<file path="src/rtl/nonce_sweep_scheduler_if.sv">
// Handshake bundle between the nonce sweep scheduler and its environment.
// The block's master drives start/abort and returns results; the scheduler is the slave.
interface nonce_sweep_scheduler_if #(
    parameter int NCORES  = 4,
    parameter int NONCE_W = 32
);
    logic               start;
    logic               abort;
    logic               nonce_valid;
    logic [NONCE_W-1:0] nonce_base;
    logic               res_valid;
    logic [NCORES-1:0]  res_hit;
    logic               found_valid;
    logic               found;
    logic [NONCE_W-1:0] found_nonce;
    logic               busy;
    logic               err_underflow;

    modport master (
        output start, abort, res_valid, res_hit,
        input  nonce_valid, nonce_base, found_valid, found, found_nonce, busy, err_underflow
    );

    modport slave (
        input  start, abort, res_valid, res_hit,
        output nonce_valid, nonce_base, found_valid, found, found_nonce, busy, err_underflow
    );
endinterface

</file>
<file path="src/rtl/nonce_sweep_scheduler.sv">
// Issues nonce batches to the hashing cores once per round, tracks in-flight batches
// in a tag FIFO and reports the first winning nonce or exhaustion of the nonce space.
module nonce_sweep_scheduler #(
    parameter int NCORES       = 4,
    parameter int NCYCLES      = 64,
    parameter int NONCE_W      = 32,
    parameter int MAX_INFLIGHT = 4
) (
    input  logic                   clk,
    input  logic                   rst,
    nonce_sweep_scheduler_if.slave bus
);
    localparam int IDX_W = (NCORES > 1) ? $clog2(NCORES) : 1;
    localparam int CNT_W = (NCYCLES > 1) ? $clog2(NCYCLES) : 1;
    localparam int PTR_W = (MAX_INFLIGHT > 1) ? $clog2(MAX_INFLIGHT) : 1;
    localparam int DEPTH = 1 << PTR_W;

    typedef enum logic [1:0] {IDLE, DISPATCH, DRAIN, DONE} state_t;

    state_t             state_q, state_d;
    logic [NONCE_W-1:0] base_q, base_d;
    logic [CNT_W-1:0]   cnt_q, cnt_d;
    logic [PTR_W-1:0]   wr_ptr_q, wr_ptr_d;
    logic [PTR_W-1:0]   rd_ptr_q, rd_ptr_d;
    logic [PTR_W:0]     count_q, count_d;
    logic               found_valid_q, found_valid_d;
    logic               found_q, found_d;
    logic [NONCE_W-1:0] found_nonce_q, found_nonce_d;
    logic               err_q, err_d;
    logic [NONCE_W-1:0] fifo_mem_q [DEPTH];

    logic               issue, push, pop, hit, flush;
    logic               fifo_empty, fifo_full, active;
    logic [NONCE_W:0]   base_sum;
    logic [IDX_W-1:0]   hit_idx;

    assign fifo_empty = (count_q == '0);
    assign fifo_full  = (count_q == (PTR_W+1)'(MAX_INFLIGHT));
    assign base_sum   = {1'b0, base_q} + (NONCE_W+1)'(NCORES);
    assign active     = (state_q == DISPATCH) || (state_q == DRAIN);

    // Lowest set bit of the hit mask selects the winning core.
    always_comb begin
        hit_idx = '0;
        for (int i = NCORES - 1; i >= 0; i--) begin
            if (bus.res_hit[i]) begin
                hit_idx = IDX_W'(i);
            end
        end
    end

    always_comb begin
        state_d       = state_q;
        base_d        = base_q;
        cnt_d         = cnt_q;
        wr_ptr_d      = wr_ptr_q;
        rd_ptr_d      = rd_ptr_q;
        count_d       = count_q;
        found_valid_d = 1'b0;
        found_d       = found_q;
        found_nonce_d = found_nonce_q;
        err_d         = err_q;
        issue         = 1'b0;
        push          = 1'b0;
        pop           = 1'b0;
        hit           = 1'b0;
        flush         = 1'b0;

        if (bus.abort) begin
            state_d       = IDLE;
            base_d        = '0;
            cnt_d         = '0;
            found_d       = 1'b0;
            found_nonce_d = '0;
            flush         = 1'b1;
        end else if (bus.start) begin
            // Restart from any state discards whatever the old block had in flight.
            state_d       = DISPATCH;
            base_d        = '0;
            cnt_d         = '0;
            found_d       = 1'b0;
            found_nonce_d = '0;
            flush         = 1'b1;
        end else if (active) begin
            issue = (state_q == DISPATCH) && (cnt_q == '0) && !fifo_full;
            if ((state_q == DISPATCH) && (cnt_q != '0)) begin
                cnt_d = cnt_q - CNT_W'(1);
            end
            if (issue) begin
                push  = 1'b1;
                cnt_d = CNT_W'(NCYCLES - 1);
                if (base_sum[NONCE_W]) begin
                    state_d = DRAIN;
                end else begin
                    base_d = base_sum[NONCE_W-1:0];
                end
            end
            if (bus.res_valid) begin
                if (fifo_empty) begin
                    err_d = 1'b1;
                end else begin
                    pop = 1'b1;
                    hit = |bus.res_hit;
                end
            end
            if (push) begin
                wr_ptr_d = wr_ptr_q + PTR_W'(1);
            end
            if (pop) begin
                rd_ptr_d = rd_ptr_q + PTR_W'(1);
            end
            if (push && !pop) begin
                count_d = count_q + (PTR_W+1)'(1);
            end else if (pop && !push) begin
                count_d = count_q - (PTR_W+1)'(1);
            end

            // A hit wins even over a same-cycle issue; that batch is flushed with the rest.
            if (hit) begin
                state_d       = DONE;
                found_valid_d = 1'b1;
                found_d       = 1'b1;
                found_nonce_d = fifo_mem_q[rd_ptr_q] + NONCE_W'(hit_idx);
                flush         = 1'b1;
            end else if ((state_q == DRAIN) && (count_d == '0)) begin
                state_d       = DONE;
                found_valid_d = 1'b1;
                found_d       = 1'b0;
                found_nonce_d = '0;
            end
        end

        if (flush) begin
            wr_ptr_d = '0;
            rd_ptr_d = '0;
            count_d  = '0;
        end
    end

    always_ff @(posedge clk or negedge rst) begin
        if (!rst) begin
            state_q       <= IDLE;
            base_q        <= '0;
            cnt_q         <= '0;
            wr_ptr_q      <= '0;
            rd_ptr_q      <= '0;
            count_q       <= '0;
            found_valid_q <= 1'b0;
            found_q       <= 1'b0;
            found_nonce_q <= '0;
            err_q         <= 1'b0;
        end else begin
            state_q       <= state_d;
            base_q        <= base_d;
            cnt_q         <= cnt_d;
            wr_ptr_q      <= wr_ptr_d;
            rd_ptr_q      <= rd_ptr_d;
            count_q       <= count_d;
            found_valid_q <= found_valid_d;
            found_q       <= found_d;
            found_nonce_q <= found_nonce_d;
            err_q         <= err_d;
        end
    end

    always_ff @(posedge clk) begin
        if (push) begin
            fifo_mem_q[wr_ptr_q] <= base_q;
        end
    end

    assign bus.nonce_valid   = issue;
    assign bus.nonce_base    = base_q;
    assign bus.found_valid   = found_valid_q;
    assign bus.found         = found_q;
    assign bus.found_nonce   = found_nonce_q;
    assign bus.busy          = (state_q != IDLE);
    assign bus.err_underflow = err_q;
endmodule

</file>
<file path="src/flat_wrapper.sv">
// flat-port wrapper written by rule: the top's interface ports become plain ports
module nonce_sweep_scheduler_flat 
#(
    parameter int NCORES       = 4,
    parameter int NCYCLES      = 64,
    parameter int NONCE_W      = 32,
    parameter int MAX_INFLIGHT = 4
)
  (clk, rst, bus_start, bus_abort, bus_res_valid, bus_res_hit, bus_nonce_valid, bus_nonce_base, bus_found_valid, bus_found, bus_found_nonce, bus_busy, bus_err_underflow);
  nonce_sweep_scheduler_if #(.NCORES(NCORES), .NONCE_W(NONCE_W)) bus_i ();
  input  logic clk;
  input  logic rst;
  input wire logic [$bits(bus_i.start)-1:0] bus_start;
  input wire logic [$bits(bus_i.abort)-1:0] bus_abort;
  input wire logic [$bits(bus_i.res_valid)-1:0] bus_res_valid;
  input wire logic [$bits(bus_i.res_hit)-1:0] bus_res_hit;
  output wire logic [$bits(bus_i.nonce_valid)-1:0] bus_nonce_valid;
  output wire logic [$bits(bus_i.nonce_base)-1:0] bus_nonce_base;
  output wire logic [$bits(bus_i.found_valid)-1:0] bus_found_valid;
  output wire logic [$bits(bus_i.found)-1:0] bus_found;
  output wire logic [$bits(bus_i.found_nonce)-1:0] bus_found_nonce;
  output wire logic [$bits(bus_i.busy)-1:0] bus_busy;
  output wire logic [$bits(bus_i.err_underflow)-1:0] bus_err_underflow;
  assign bus_i.start = bus_start;
  assign bus_i.abort = bus_abort;
  assign bus_i.res_valid = bus_res_valid;
  assign bus_i.res_hit = bus_res_hit;
  assign bus_nonce_valid = bus_i.nonce_valid;
  assign bus_nonce_base = bus_i.nonce_base;
  assign bus_found_valid = bus_i.found_valid;
  assign bus_found = bus_i.found;
  assign bus_found_nonce = bus_i.found_nonce;
  assign bus_busy = bus_i.busy;
  assign bus_err_underflow = bus_i.err_underflow;
  nonce_sweep_scheduler #(.NCORES(NCORES), .NCYCLES(NCYCLES), .NONCE_W(NONCE_W), .MAX_INFLIGHT(MAX_INFLIGHT)) u_core (.clk(clk), .rst(rst), .bus(bus_i));
endmodule
</file>
<file path="config.mk">
export PLATFORM = asap7
export DESIGN_NAME = nonce_sweep_scheduler_flat
export DESIGN_NICKNAME = d
export VERILOG_FILES = /design/src/rtl/nonce_sweep_scheduler_if.sv /design/src/rtl/nonce_sweep_scheduler.sv /design/src/flat_wrapper.sv
export SDC_FILE = /design/constraint.sdc
export NUM_CORES = 1
export LEC_CHECK = 0
export BUFFER_PORTS_ARGS = -buffer_cell BUFx2_ASAP7_75t_R
export CORE_MARGIN = 1.5
export CORE_UTILIZATION = 55
export CORNER = BC
export CTS_CLUSTER_DIAMETER = 25
export CTS_CLUSTER_SIZE = 14
export DETAILED_ROUTE_END_ITERATION = 12
export GPL_ROUTABILITY_DRIVEN = 0
export PLACE_DENSITY = 0.79
export SETUP_SLACK_MARGIN = 50.0
export SYNTH_ARGS = -nofsm -noshare
export SYNTH_HDL_FRONTEND = slang
export SYNTH_SLANG_ARGS = --single-unit
</file>
<file path="constraint.sdc">
# times in ps, capacitances in fF
create_clock -name clk -period 240 [get_ports clk]
set_input_delay 0 -clock clk [delete_from_list [all_inputs] [get_ports clk]]
set_output_delay 0 -clock clk [all_outputs]
set_load 3 [all_outputs]
</file>
==> out/metrics.csv, run 1 <==
stage;metric;value;unit
finish;antenna_cells;0;
setup_path;crit_arrival;309;ps
logic_synthesis;synth_top_area_share;0.250;
timing;layout_min_cycle_time;254;ps
logic_synthesis;yosys.cell_types.count;35;
finish;design_area;184;sq um
floorplan;start_util;0.561;
logic_synthesis;synth_warnings;1;
clock_tree;cts_tree;built;
placement;dp_cells;1297;
timing;finalSetupViolCount;33;
global_routing;grt_usage;0.109;
clock_tree;clk_latency;66;ps
floorplan;die-width;19.0;um
power;total_power;0.00352;W
timing;hold_ws;1.33;ps
detailed_routing;antenna_left;0;
placement;dpl_cell_area;156;sq um
logic_synthesis;syn_inst;1026;
clock_tree;ctsLongestPathBuffers;2;
floorplan;die_h;19.0;um
clock_tree;clk_pin_slew;15;ps
finish;syn_to_final_growth;31.2;%
logic_synthesis;yosys.area_share.xor_xnor;0.0209;
setup_path;cp_max_fo;30;
timing;rsz0062_at_grt;true;
power;p_per_area;19200;mW/mm^2
global_routing;grt_overflow;0;
floorplan;io_pins;78;
power;p_leak;133;nW
logic_synthesis;synth.cell_area;140;sq um
timing;hold_viol_final;0;
detailed_routing;first_iter_violations;229;
placement;dpl.hpwl;1.92;mm
logic_synthesis;avgSynthCellArea;0.137;sq um
logic_synthesis;yosysTopAreaCell;DFFHQNx1;
setup_path;crit_path_start_kind;flip-flop;
power;peakVddDrop;10.4;mV
detailed_routing;drt-wirelength-per-cell;2.33;um
logic_synthesis;synth_comb_area_leader;compound AO/OA/AOI/OAI gates;
detailed_routing;wl;3.41;mm
logic_synthesis;yosys_most_used_dff;DFFHQNx1;
detailed_routing;via_count;10408;
floorplan;rows;58;
floorplan;dieArea;359;sq um
timing;clock_skew;5.99;ps
logic_synthesis;synthArstFlopShare;0.400;
detailed_routing;dr.pass1.iters;4;
clock_tree;cts_made_buffers;17;
global_routing;grt_max_degree;89;
placement;port_buffers;75;
timing;slew_headroom;0.675;
clock_tree;ctsRootBufferMaster;BUFx4;
logic_synthesis;synth_area_leaders;DFFHQNx1 25%, DFFASRHQNx1 22%, OA21x2 9.4%;
timing;finalCritPeriodShare;1.06;
timing;drv_slew;0;
floorplan;core-area;249;sq um
logic_synthesis;synth_fa_ha_area_frac;0;
timing;fmax;3940;MHz
global_routing;grt_pass1_wl;5.09;mm
logic_synthesis;seq_area_frac_synth;0.466;
global_routing;grt_pass1_vias;9649;
status;violations;negative setup slack;
detailed_routing;drc;0;
setup_path;critical_path_class;reg -> reg;
setup_path;cp.required;295;ps
timing;setup_slack;-13.9;ps
clock_tree;clock-sinks;200;
job;cap_violations;0;
finish;fin_cells;1466;
min_path;hold_path.class;in -> async;
setup_path;cp-end-kind;flip-flop;
clock_tree;cts-htree-levels;4;
logic_synthesis;synth_compound_area_frac;0.231;
logic_synthesis;yosys.area_share.simple;0.199;
logic_synthesis;ys_ff_latch;200;
detailed_routing;vias_per_cell;7.10;
finish;fin_nets;1346;
placement;dpl_worst_slack;0.856;ps
finish;drive_gt1_frac;0.486;
timing;worst_pin_slew;104;ps
status;outcome;finished with violations;
==> kinds of logic (layout without fill, tap and decap cells) <==
| logic type | after synthesis | after routing |
|---|---|---|
| xor+xnor | 18 | 18 |
| buf+inv | 205 | 449 |
| other cells | 2 | 82 |
| simple gates | 307 | 307 |
| compound gates | 294 | 294 |
| flops | 200 | 200 |
==> cells in the mapped netlist (4+ instances only) <==
| cell | number |
|---|---|
| AND2x2 | 91 |
| AND3x1 | 20 |
| AND4x1 | 6 |
| AO21x1 | 43 |
| AO32x1 | 4 |
| AOI211x1 | 4 |
| AOI21x1 | 36 |
| BUFx2 | 57 |
| BUFx3 | 6 |
| BUFx6f | 6 |
| DFFASRHQNx1 | 80 |
| DFFHQNx1 | 120 |
| INVx1 | 136 |
| NAND2x1 | 131 |
| NAND3x1 | 4 |
| NOR2x1 | 16 |
| OA211x2 | 33 |
| OA21x2 | 129 |
| OAI21x1 | 10 |
| OAI22x1 | 33 |
| OR2x2 | 7 |
| OR3x1 | 8 |
| OR4x1 | 11 |
| OR5x1 | 5 |
| XNOR2x2 | 14 |
==> placed cells by master, fill, tap and decap left out, types with 38 or more instances in the layout <==
| master | instances |
|---|---|
| BUFx3 | 76 |
| BUFx6f | 57 |
| OA21x2 | 129 |
| DFFHQNx1 | 120 |
| NAND2x1 | 86 |
| AND2x4 | 38 |
| NAND2x2 | 45 |
| AO21x1 | 42 |
| INVx1 | 133 |
| AND2x2 | 53 |
| DFFASRHQNx1 | 80 |
| BUFx2 | 125 |
| TIEHIx1 | 80 |
==> worst max-delay path, cell delays in order, from the launching register on <==
cell and delay, ps:
DFFASRHQNx1 44, AND4x1 29, AND4x1 30, NAND2x1 17, OR4x1 30, BUFx10 21
AND2x4 30, AOI21x1 10
==> routing by layer <==
layer / wire (um) / share of wire / global-route usage / vias to the layer above
M3: 1820 / 0.53 / 0.237 / 727
M2: 1110 / 0.32 / 0.243 / 5710
M1: - / - / - / 3883
M6: 0 / 0 / 0 / 0
M5: 61 / 0.018 / 0.0201 / 0
M7: 0 / 0 / 0 / -
M4: 424 / 0.12 / 0.0301 / 88
==> registers in the layout, summed over array words and instances, names as in the netlist <==
| signal | count |
|---|---|
| u_core.fifo_mem_q | 120 |
| u_core.state_q | 2 |
| u_core.bus.found_valid | 1 |
| u_core.bus.nonce_base | 30 |
| u_core.cnt_q | 6 |
| u_core.bus.found | 1 |
| u_core.rd_ptr_q | 2 |
| u_core.wr_ptr_q | 2 |
| u_core.count_q | 3 |
| u_core.bus.found_nonce | 32 |
| u_core.bus.err_underflow | 1 |
==> metrics by stage <==
stage / setup TNS, ps / utilization
finish: -165 / 0.737
global route: -235 / 0.737
CTS: 0 / 0.722
detailed placement: 0 / 0.627
global placement: 0 / 0.627
floorplan: 0 / -
==> layout make-up <==
cell class | instances | area (sq um)
clock buffer | 26 | 5.16
timing repair buffer | 281 | 30.4
tap | 116 | 3.38
multi-input combinational | 619 | 69.1
inverter | 136 | 5.99
fill | 991 | 65.7
sequential | 200 | 65.3
clock inverter | 6 | 0.787
tie | 82 | 3.59
==> power breakdown <==
group          internal [W]  total, W  switching, W
registers           0.00128   0.00141      0.000135
logic              0.000630   0.00101      0.000385
clock network      0.000614   0.00110      0.000484
==> path summary, 6_finish.rpt <==
kind                       cells past startpoint                        end                      start  slack, ps
max                                            7    u_core.fifo_mem_q[0][2]            u_core.cnt_q[2]        -14
min                                            7  u_core.bus.nonce_base[20]                        rst          1
max reg2reg                                    7    u_core.fifo_mem_q[0][2]            u_core.cnt_q[2]        -14
min reg2reg                                    1  u_core.bus.found_nonce[5]  u_core.bus.found_nonce[5]         38
max in group asynchronous                      8  u_core.bus.nonce_base[28]                        rst        177
min in group clk                               8          u_core.state_q[0]                  bus_abort         11
==> what timing repair did <==
| action | CTS | global route |
|---|---|---|
| gates cloned | 25 | 1 |
| endpoints found under the setup margin | 191 | 198 |
| pin swaps | 39 | 36 |
| hold buffers | 46 | 0 |
| hold endpoints to repair | 87 | 0 |
| setup buffers | 43 | 22 |
| gates resized for setup | 165 | 24 |
Note: power is estimated with default switching activity, not from simulation.
==> inputs of run 2 (changes only) <==
--- a/config.mk
+++ b/config.mk
@@ -13,7 +13,7 @@
 export CTS_CLUSTER_SIZE = 14
 export DETAILED_ROUTE_END_ITERATION = 12
 export GPL_ROUTABILITY_DRIVEN = 0
-export PLACE_DENSITY = 0.79
+export PLACE_DENSITY = 0.76
 export SETUP_SLACK_MARGIN = 50.0
 export SYNTH_ARGS = -nofsm -noshare
 export SYNTH_HDL_FRONTEND = slang
==> constraint.sdc (replaced) <==
# times in ps, capacitances in fF
create_clock -name clk -period 300 [get_ports clk]
set_input_delay 30 -clock clk [delete_from_list [all_inputs] [get_ports clk]]
set_output_delay 30 -clock clk [all_outputs]
set_load 3 [all_outputs]
==> out/metrics.csv, run 2 (synthesis results as in run 1) <==
stage;metric;value;unit;change
floorplan;die-width;19.0;um;unchanged
power;p_switching;0.000721;W;-28%
timing;slew_headroom;0.455;;-0.221
timing;finalSetupTns;0;ps;+165 ps
power;power_frac_clock;0.317;;+0.006
power;total_power;0.00261;W;-26%
setup_path;critical_path_class;reg -> reg;;
detailed_routing;drc;0;;unchanged
power;intPower;0.00189;W;-25%
status;outcome;completed;;
timing;finalSetupViolCount;0;;-100%
timing;rsz0062_at_grt;true;;
finish;syn_to_final_growth;14.6;%;
power;comb_power_share;0.260;;-0.028
finish;nFillCells;1314;;+33%
floorplan;die_h;19.0;um;unchanged
setup_path;cp.required;347;ps;+52 ps
clock_tree;clock-sinks;200;;unchanged
setup_path;cp_max_fo;5;;-83%
setup_path;critPathMaxStageDelay;45;ps;about the same
timing;hold_viol_final;0;;unchanged
finish;top_register;u_core.fifo_mem_q;;
finish;final_common_cell;INVx1;;
placement;dpl.hpwl;1.87;mm;-2.7%
setup_path;critPathSlowestCell;DFFASRHQNx1;;
power;seqPwrFrac;0.423;;+0.022
clock_tree;clk_pin_slew;15;ps;about the same
detailed_routing;via_count;9522;;-8.5%
finish;largest_register_ffs;120;;unchanged
timing;finalCritPeriodShare;0.830;;-0.228
power;p_leak;95.8;nW;-28%
floorplan;rows;58;;unchanged
detailed_routing;antenna_left;0;;unchanged
floorplan;start_util;0.561;;unchanged
clock_tree;ctsLongestPathBuffers;2;;unchanged
global_routing;grt_overflow;0;;unchanged
setup_path;crit_arrival;296;ps;-13 ps
clock_tree;cts-htree-levels;4;;unchanged
detailed_routing;first_iter_violations;247;;+7.9%
setup_path;cp_common_cell;OR5x1;;
job;cap_violations;0;;unchanged
setup_path;cp-end-kind;flip-flop;;
clock_tree;cts_made_buffers;17;;unchanged
finish;antenna_cells;0;;unchanged
detailed_routing;wl;2.76;mm;-19%
placement;port_buffers;75;;unchanged
global_routing;grt_usage;0.0924;;-0.0170
power;switching_share;0.276;;-0.00917
timing;worst_pin_slew;175;ps;+70.6 ps
floorplan;io_pins;78;;unchanged
global_routing;grt_max_degree;74;;-17%
detailed_routing;dr.pass1.iters;4;;unchanged
power;peakVddDrop;6.83;mV;-34%
detailed_routing;vias_per_cell;7.11;;about the same
finish;mostFrequentLayoutCells;137 x INVx1, 129 x OA21x2, 125 x NAND2x1, 120 x DFFHQNx1;;
timing;fmax;4020;MHz;+2.0%
finish;drive_gt1_frac;0.388;;-0.0979
clock_tree;cts_tree;built;;
clock_tree;ctsRootBufferMaster;BUFx4;;
min_path;hold_path.class;in -> async;;
detailed_routing;drt-wirelength-per-cell;2.06;um;-12%
floorplan;core-area;249;sq um;unchanged
finish;fin_nets;1220;;-9.4%
setup_path;crit_path_start_kind;flip-flop;;
timing;layout_min_cycle_time;249;ps;-4.99 ps
timing;clock_skew;5.24;ps;-0.751 ps
timing;drv_slew;0;;unchanged
clock_tree;clk_latency;65;ps;about the same
setup_path;crit_chain;OR5x1, OR5x1, OR3x2, OR4x2, OR3x1, AOI21x1;;
power;p_per_area;16300;mW/mm^2;-15%
floorplan;dieArea;359;sq um;unchanged
global_routing;grt_pass1_vias;8395;;-13%
global_routing;grt_pass1_wl;4.36;mm;-14%
-- run 2: final cells by class --
cell class,count,area [sq um],area share
Clock buffer,26,4.99,0.0311
Sequential cell,200,65.3,0.407
Tap cell,116,3.38,0.0211
Timing Repair Buffer,154,13.2,0.0820
Clock inverter,6,0.437,0.00273
Inverter,136,5.95,0.0371
Multi-Input combinational cell,620,63.7,0.397
Tie cell,82,3.59,0.0223
-- run 2: per-layer routing --
| layer | global-route usage | wire, um | up-vias |
|---|---|---|---|
| M4 | 0.0219 | 273 | 65 |
| M3 | 0.182 | 1330 | 558 |
| M2 | 0.230 | 1110 | 5264 |
| M5 | 0.0180 | 47 | 0 |
| M7 | 0 | 0 | - |
| M6 | 0 | 0 | 0 |
| M1 | - | - | 3635 |
-- run 2: worst max-delay path: cells and delay by family, from the launching register on --
| family | cells | cell delay (ps) |
|---|---|---|
| and+or+nand+nor | 5 | 176 |
| AOI/OAI and AO/OA | 1 | 9 |
| DFF | 1 | 45 |
-- run 2: what timing repair did --
| item | 4_1_cts | 5_1_grt |
|---|---|---|
| setup buffers | 18 | 16 |
| resized for setup | 2 | 11 |
| pin swaps | 3 | 10 |
| hold buffers | 13 | 0 |
| cloned | 1 | 0 |
| endpoints found under the hold margin | 31 | 0 |
| setup endpoints to repair | 103 | 51 |
-- run 2: power by group through the flow --
| stage | clock (W) | sequential (W) | combinational, W |
|---|---|---|---|
| after floorplan | 0 | 0.00112 | 0.000610 |
| after global placement | 0 | 0.00113 | 0.000659 |
| after detailed placement | 0 | 0.00113 | 0.000662 |
| after CTS | 0.000833 | 0.00111 | 0.000672 |
| after global routing | 0.000863 | 0.00111 | 0.000709 |
| final | 0.000830 | 0.00111 | 0.000679 |
-- run 2: stage by stage --
step	hold WS [ps]	area, sq um	util	worst slack [ps]	std cells
floorplan	13.1	144	-	55.0	1106
finish	0.0987	161	0.643	51.1	1340
global placement	37.7	150	0.602	36.7	1260
global route	1.17	161	0.643	47.2	1340
CTS	0.503	158	0.635	51.0	1324
detailed placement	37.1	150	0.602	32.6	1260
-- run 2: final timing paths --
kind | start | to | slack [ps] | depth (start not counted)
worst max-delay path | u_core.bus.nonce_base[5] | u_core.bus.nonce_base[31] | 51 | 6
worst min-delay path | rst | u_core.bus.nonce_base[14] | 0.1 | 4
worst max register to register | u_core.bus.nonce_base[5] | u_core.bus.nonce_base[31] | 51 | 6
worst min register to register | u_core.bus.found | u_core.bus.found | 38 | 1
max in group asynchronous | rst | u_core.bus.nonce_base[4] | 257 | 4
min in group clk | bus_start | u_core.wr_ptr_q[1] | 2 | 4
==> inputs of run 3 (changes only) <==
==> constraint.sdc (replaced) <==
# times in ps, capacitances in fF
create_clock -name clk -period 235 [get_ports clk]
set_input_delay 23.5 -clock clk [delete_from_list [all_inputs] [get_ports clk]]
set_output_delay 23.5 -clock clk [all_outputs]
set_load 3 [all_outputs]
==> out/metrics.csv, run 3 (synthesis results as in run 1) <==
stage;metric;value;unit;change
status;outcome;finished with violations;;
status;violations;negative hold slack, negative setup slack;;
floorplan;dieArea;359;sq um;unchanged
finish;mostFrequentLayoutCells;131 x BUFx3, 129 x OA21x2, 120 x DFFHQNx1, 105 x INVx1;;
timing;hold_viol_final;2;;+2
detailed_routing;via_count;10801;;+13%
setup_path;cp-end-kind;flip-flop;;
timing;worst_pin_slew;86.1;ps;-88.4 ps
timing;clock_skew;5.14;ps;-0.104 ps
clock_tree;ctsLongestPathBuffers;2;;unchanged
timing;finalSetupViolCount;51;;+51
timing;slew_headroom;0.731;;+0.276
finish;largest_register_ffs;120;;unchanged
clock_tree;cts_made_buffers;17;;unchanged
clock_tree;clock-sinks;200;;unchanged
setup_path;crit_end;u_core.fifo_mem_q[3][10];;
setup_path;cp-startpoint;u_core.cnt_q[3];;
finish;fin_util;0.767;;+0.123
finish;antenna_cells;0;;unchanged
floorplan;io_pins;78;;unchanged
setup_path;crit_chain;AND4x1, AND4x2, NAND2x2, OR4x2, BUFx6f, BUFx12f, NAND2x2, OA21x2;;
power;switching_share;0.289;;+0.0132
floorplan;die-width;19.0;um;unchanged
finish;design_area;191;sq um;+19%
floorplan;rows;58;;unchanged
setup_path;rrSetupSlack;-10;ps;-61 ps
detailed_routing;antenna_left;0;;unchanged
placement;dpl_worst_slack;-0.953;ps;-33.5 ps
setup_path;critPathSlowestCell;DFFASRHQNx1;;
detailed_routing;drt-wirelength-per-cell;2.43;um;+18%
timing;rsz0062_at_grt;true;;
detailed_routing;first_iter_violations;243;;-1.6%
global_routing;grt_max_degree;53;;-28%
power;seqPwrFrac;0.408;;-0.015
timing;layout_min_cycle_time;245;ps;-3.59 ps
finish;fin_cells;1489;;+11%
clock_tree;cts_tree;built;;
timing;finalCritPeriodShare;1.04;;+0.214
setup_path;crit_arrival;301;ps;+6 ps
power;peakVddDrop;10.4;mV;+53%
global_routing;grt_overflow;0;;unchanged
min_path;hold_path.class;in -> async;;
placement;dpl.hpwl;1.90;mm;+1.6%
detailed_routing;drc;0;;unchanged
timing;fmax;4080;MHz;+1.5%
finish;top_register;u_core.fifo_mem_q;;
global_routing;grt_pass1_wl;5.11;mm;+17%
global_routing;grt_usage;0.110;;+0.0181
power;intPower;0.00253;W;+33%
global_routing;grt_pass1_vias;9465;;+13%
placement;dp_cells;1304;;+3.5%
job;cap_violations;0;;unchanged
detailed_routing;wl;3.62;mm;+31%
clock_tree;cts-htree-levels;4;;unchanged
placement;dpl_cell_area;157;sq um;+4.4%
power;p_per_area;18600;mW/mm^2;+14%
clock_tree;clk_latency;65;ps;about the same
clock_tree;clk_pin_slew;16;ps;about the same
finish;final_common_cell;BUFx3;;
clock_tree;ctsRootBufferMaster;BUFx4;;
power;p_switching;0.00103;W;+42%
floorplan;die_h;19.0;um;unchanged
finish;syn_to_final_growth;36.5;%;
floorplan;core-area;249;sq um;unchanged
power;comb_power_share;0.290;;+0.030
timing;drv_slew;0;;unchanged
setup_path;crit_path_start_kind;flip-flop;;
power;p_leak;149;nW;+56%
setup_path;critical_path_class;reg -> reg;;
setup_path;cp_max_fo;8;;+3
setup_path;rr_worst_depth;8;;+2
setup_path;cp.required;291;ps;-56 ps
finish;drive_gt1_frac;0.540;;+0.152
setup_path;critPathMaxStageDelay;44;ps;about the same
placement;port_buffers;75;;unchanged
detailed_routing;dr.pass1.iters;4;;unchanged
setup_path;r2r_end;u_core.fifo_mem_q[3][10];;
power;power_frac_clock;0.302;;-0.015
setup_path;cp_common_cell;NAND2x2;;
detailed_routing;vias_per_cell;7.25;;+2.1%
timing;setup_slack;-10.3;ps;-61.4 ps
setup_path;r2r-start;u_core.cnt_q[3];;
finish;fin_nets;1369;;+12%
floorplan;start_util;0.561;;unchanged
timing;hold_ws;-1.57;ps;-1.67 ps
## run 3: how the worst min path moves through the flow
stage / start / endpoint / slack [ps] / cells past startpoint
after floorplan: rst / u_core.bus.err_underflow / 7 / 0
after CTS: rst / u_core.cnt_q[0] / 1 / 4
after detailed placement: rst / u_core.cnt_q[0] / 28 / 1
after global routing: rst / u_core.cnt_q[0] / -0.2 / 4
after global placement: rst / u_core.cnt_q[0] / 28 / 1
final: rst / u_core.cnt_q[0] / -2 / 4
## run 3: worst max-delay path: cells and delay by family (launching register included)
kind	cells	cell delay [ps]
and+or+nand+nor	5	128
AOI/OAI and AO/OA	1	17
DFF	1	44
buffers and inverters	2	33
## run 3: timing repair
item | 4_1_cts | 5_1_grt
setup buffers | 51 | 55
endpoints found under the setup margin | 224 | 228
hold buffers | 17 | 0
cloned | 27 | 3
endpoints found under the hold margin | 36 | 0
pin swaps | 49 | 51
gates resized for setup | 250 | 108
## run 3: metrics by stage
| stage | hold WS [ps] | TNS, ps | power [W] |
|---|---|---|---|
| CTS | 0.984 | -1.08 | 0.00351 |
| detailed placement | 27.8 | -1.88 | 0.00241 |
| global placement | 27.6 | 0 | 0.00240 |
| global route | -0.208 | -408 | 0.00363 |
| finish | -1.57 | -175 | 0.00355 |
| floorplan | 6.60 | -21.2 | 0.00232 |
## run 3: per-layer routing
metal	track usage	routed length, um	part of all wire
M2	0.254	1160	0.32
M3	0.233	1880	0.52
M4	0.0242	494	0.14
M5	0.0262	78	0.022
M6	0	5	0.0014
M7	0	0	0
## run 3: final cells by class
type | instances | area [sq um]
Tap cell | 116 | 3.38
Multi-Input combinational cell | 620 | 71.2
Clock buffer | 24 | 4.78
Tie cell | 82 | 3.59
Timing Repair Buffer | 303 | 35.0
Clock inverter | 8 | 1.06
Inverter | 136 | 6.91
Sequential cell | 200 | 65.3
Fill cell | 980 | 58.2
## run 3: power by group through the flow
| stage | Clock, W | Sequential [W] | Combinational [W] |
|---|---|---|---|
| after CTS | 0.00107 | 0.00144 | 0.000997 |
| after global placement | 0 | 0.00146 | 0.000935 |
| after floorplan | 0 | 0.00146 | 0.000864 |
| after detailed placement | 0 | 0.00146 | 0.000941 |
| after global routing | 0.00110 | 0.00146 | 0.00106 |
| final | 0.00107 | 0.00145 | 0.00103 |
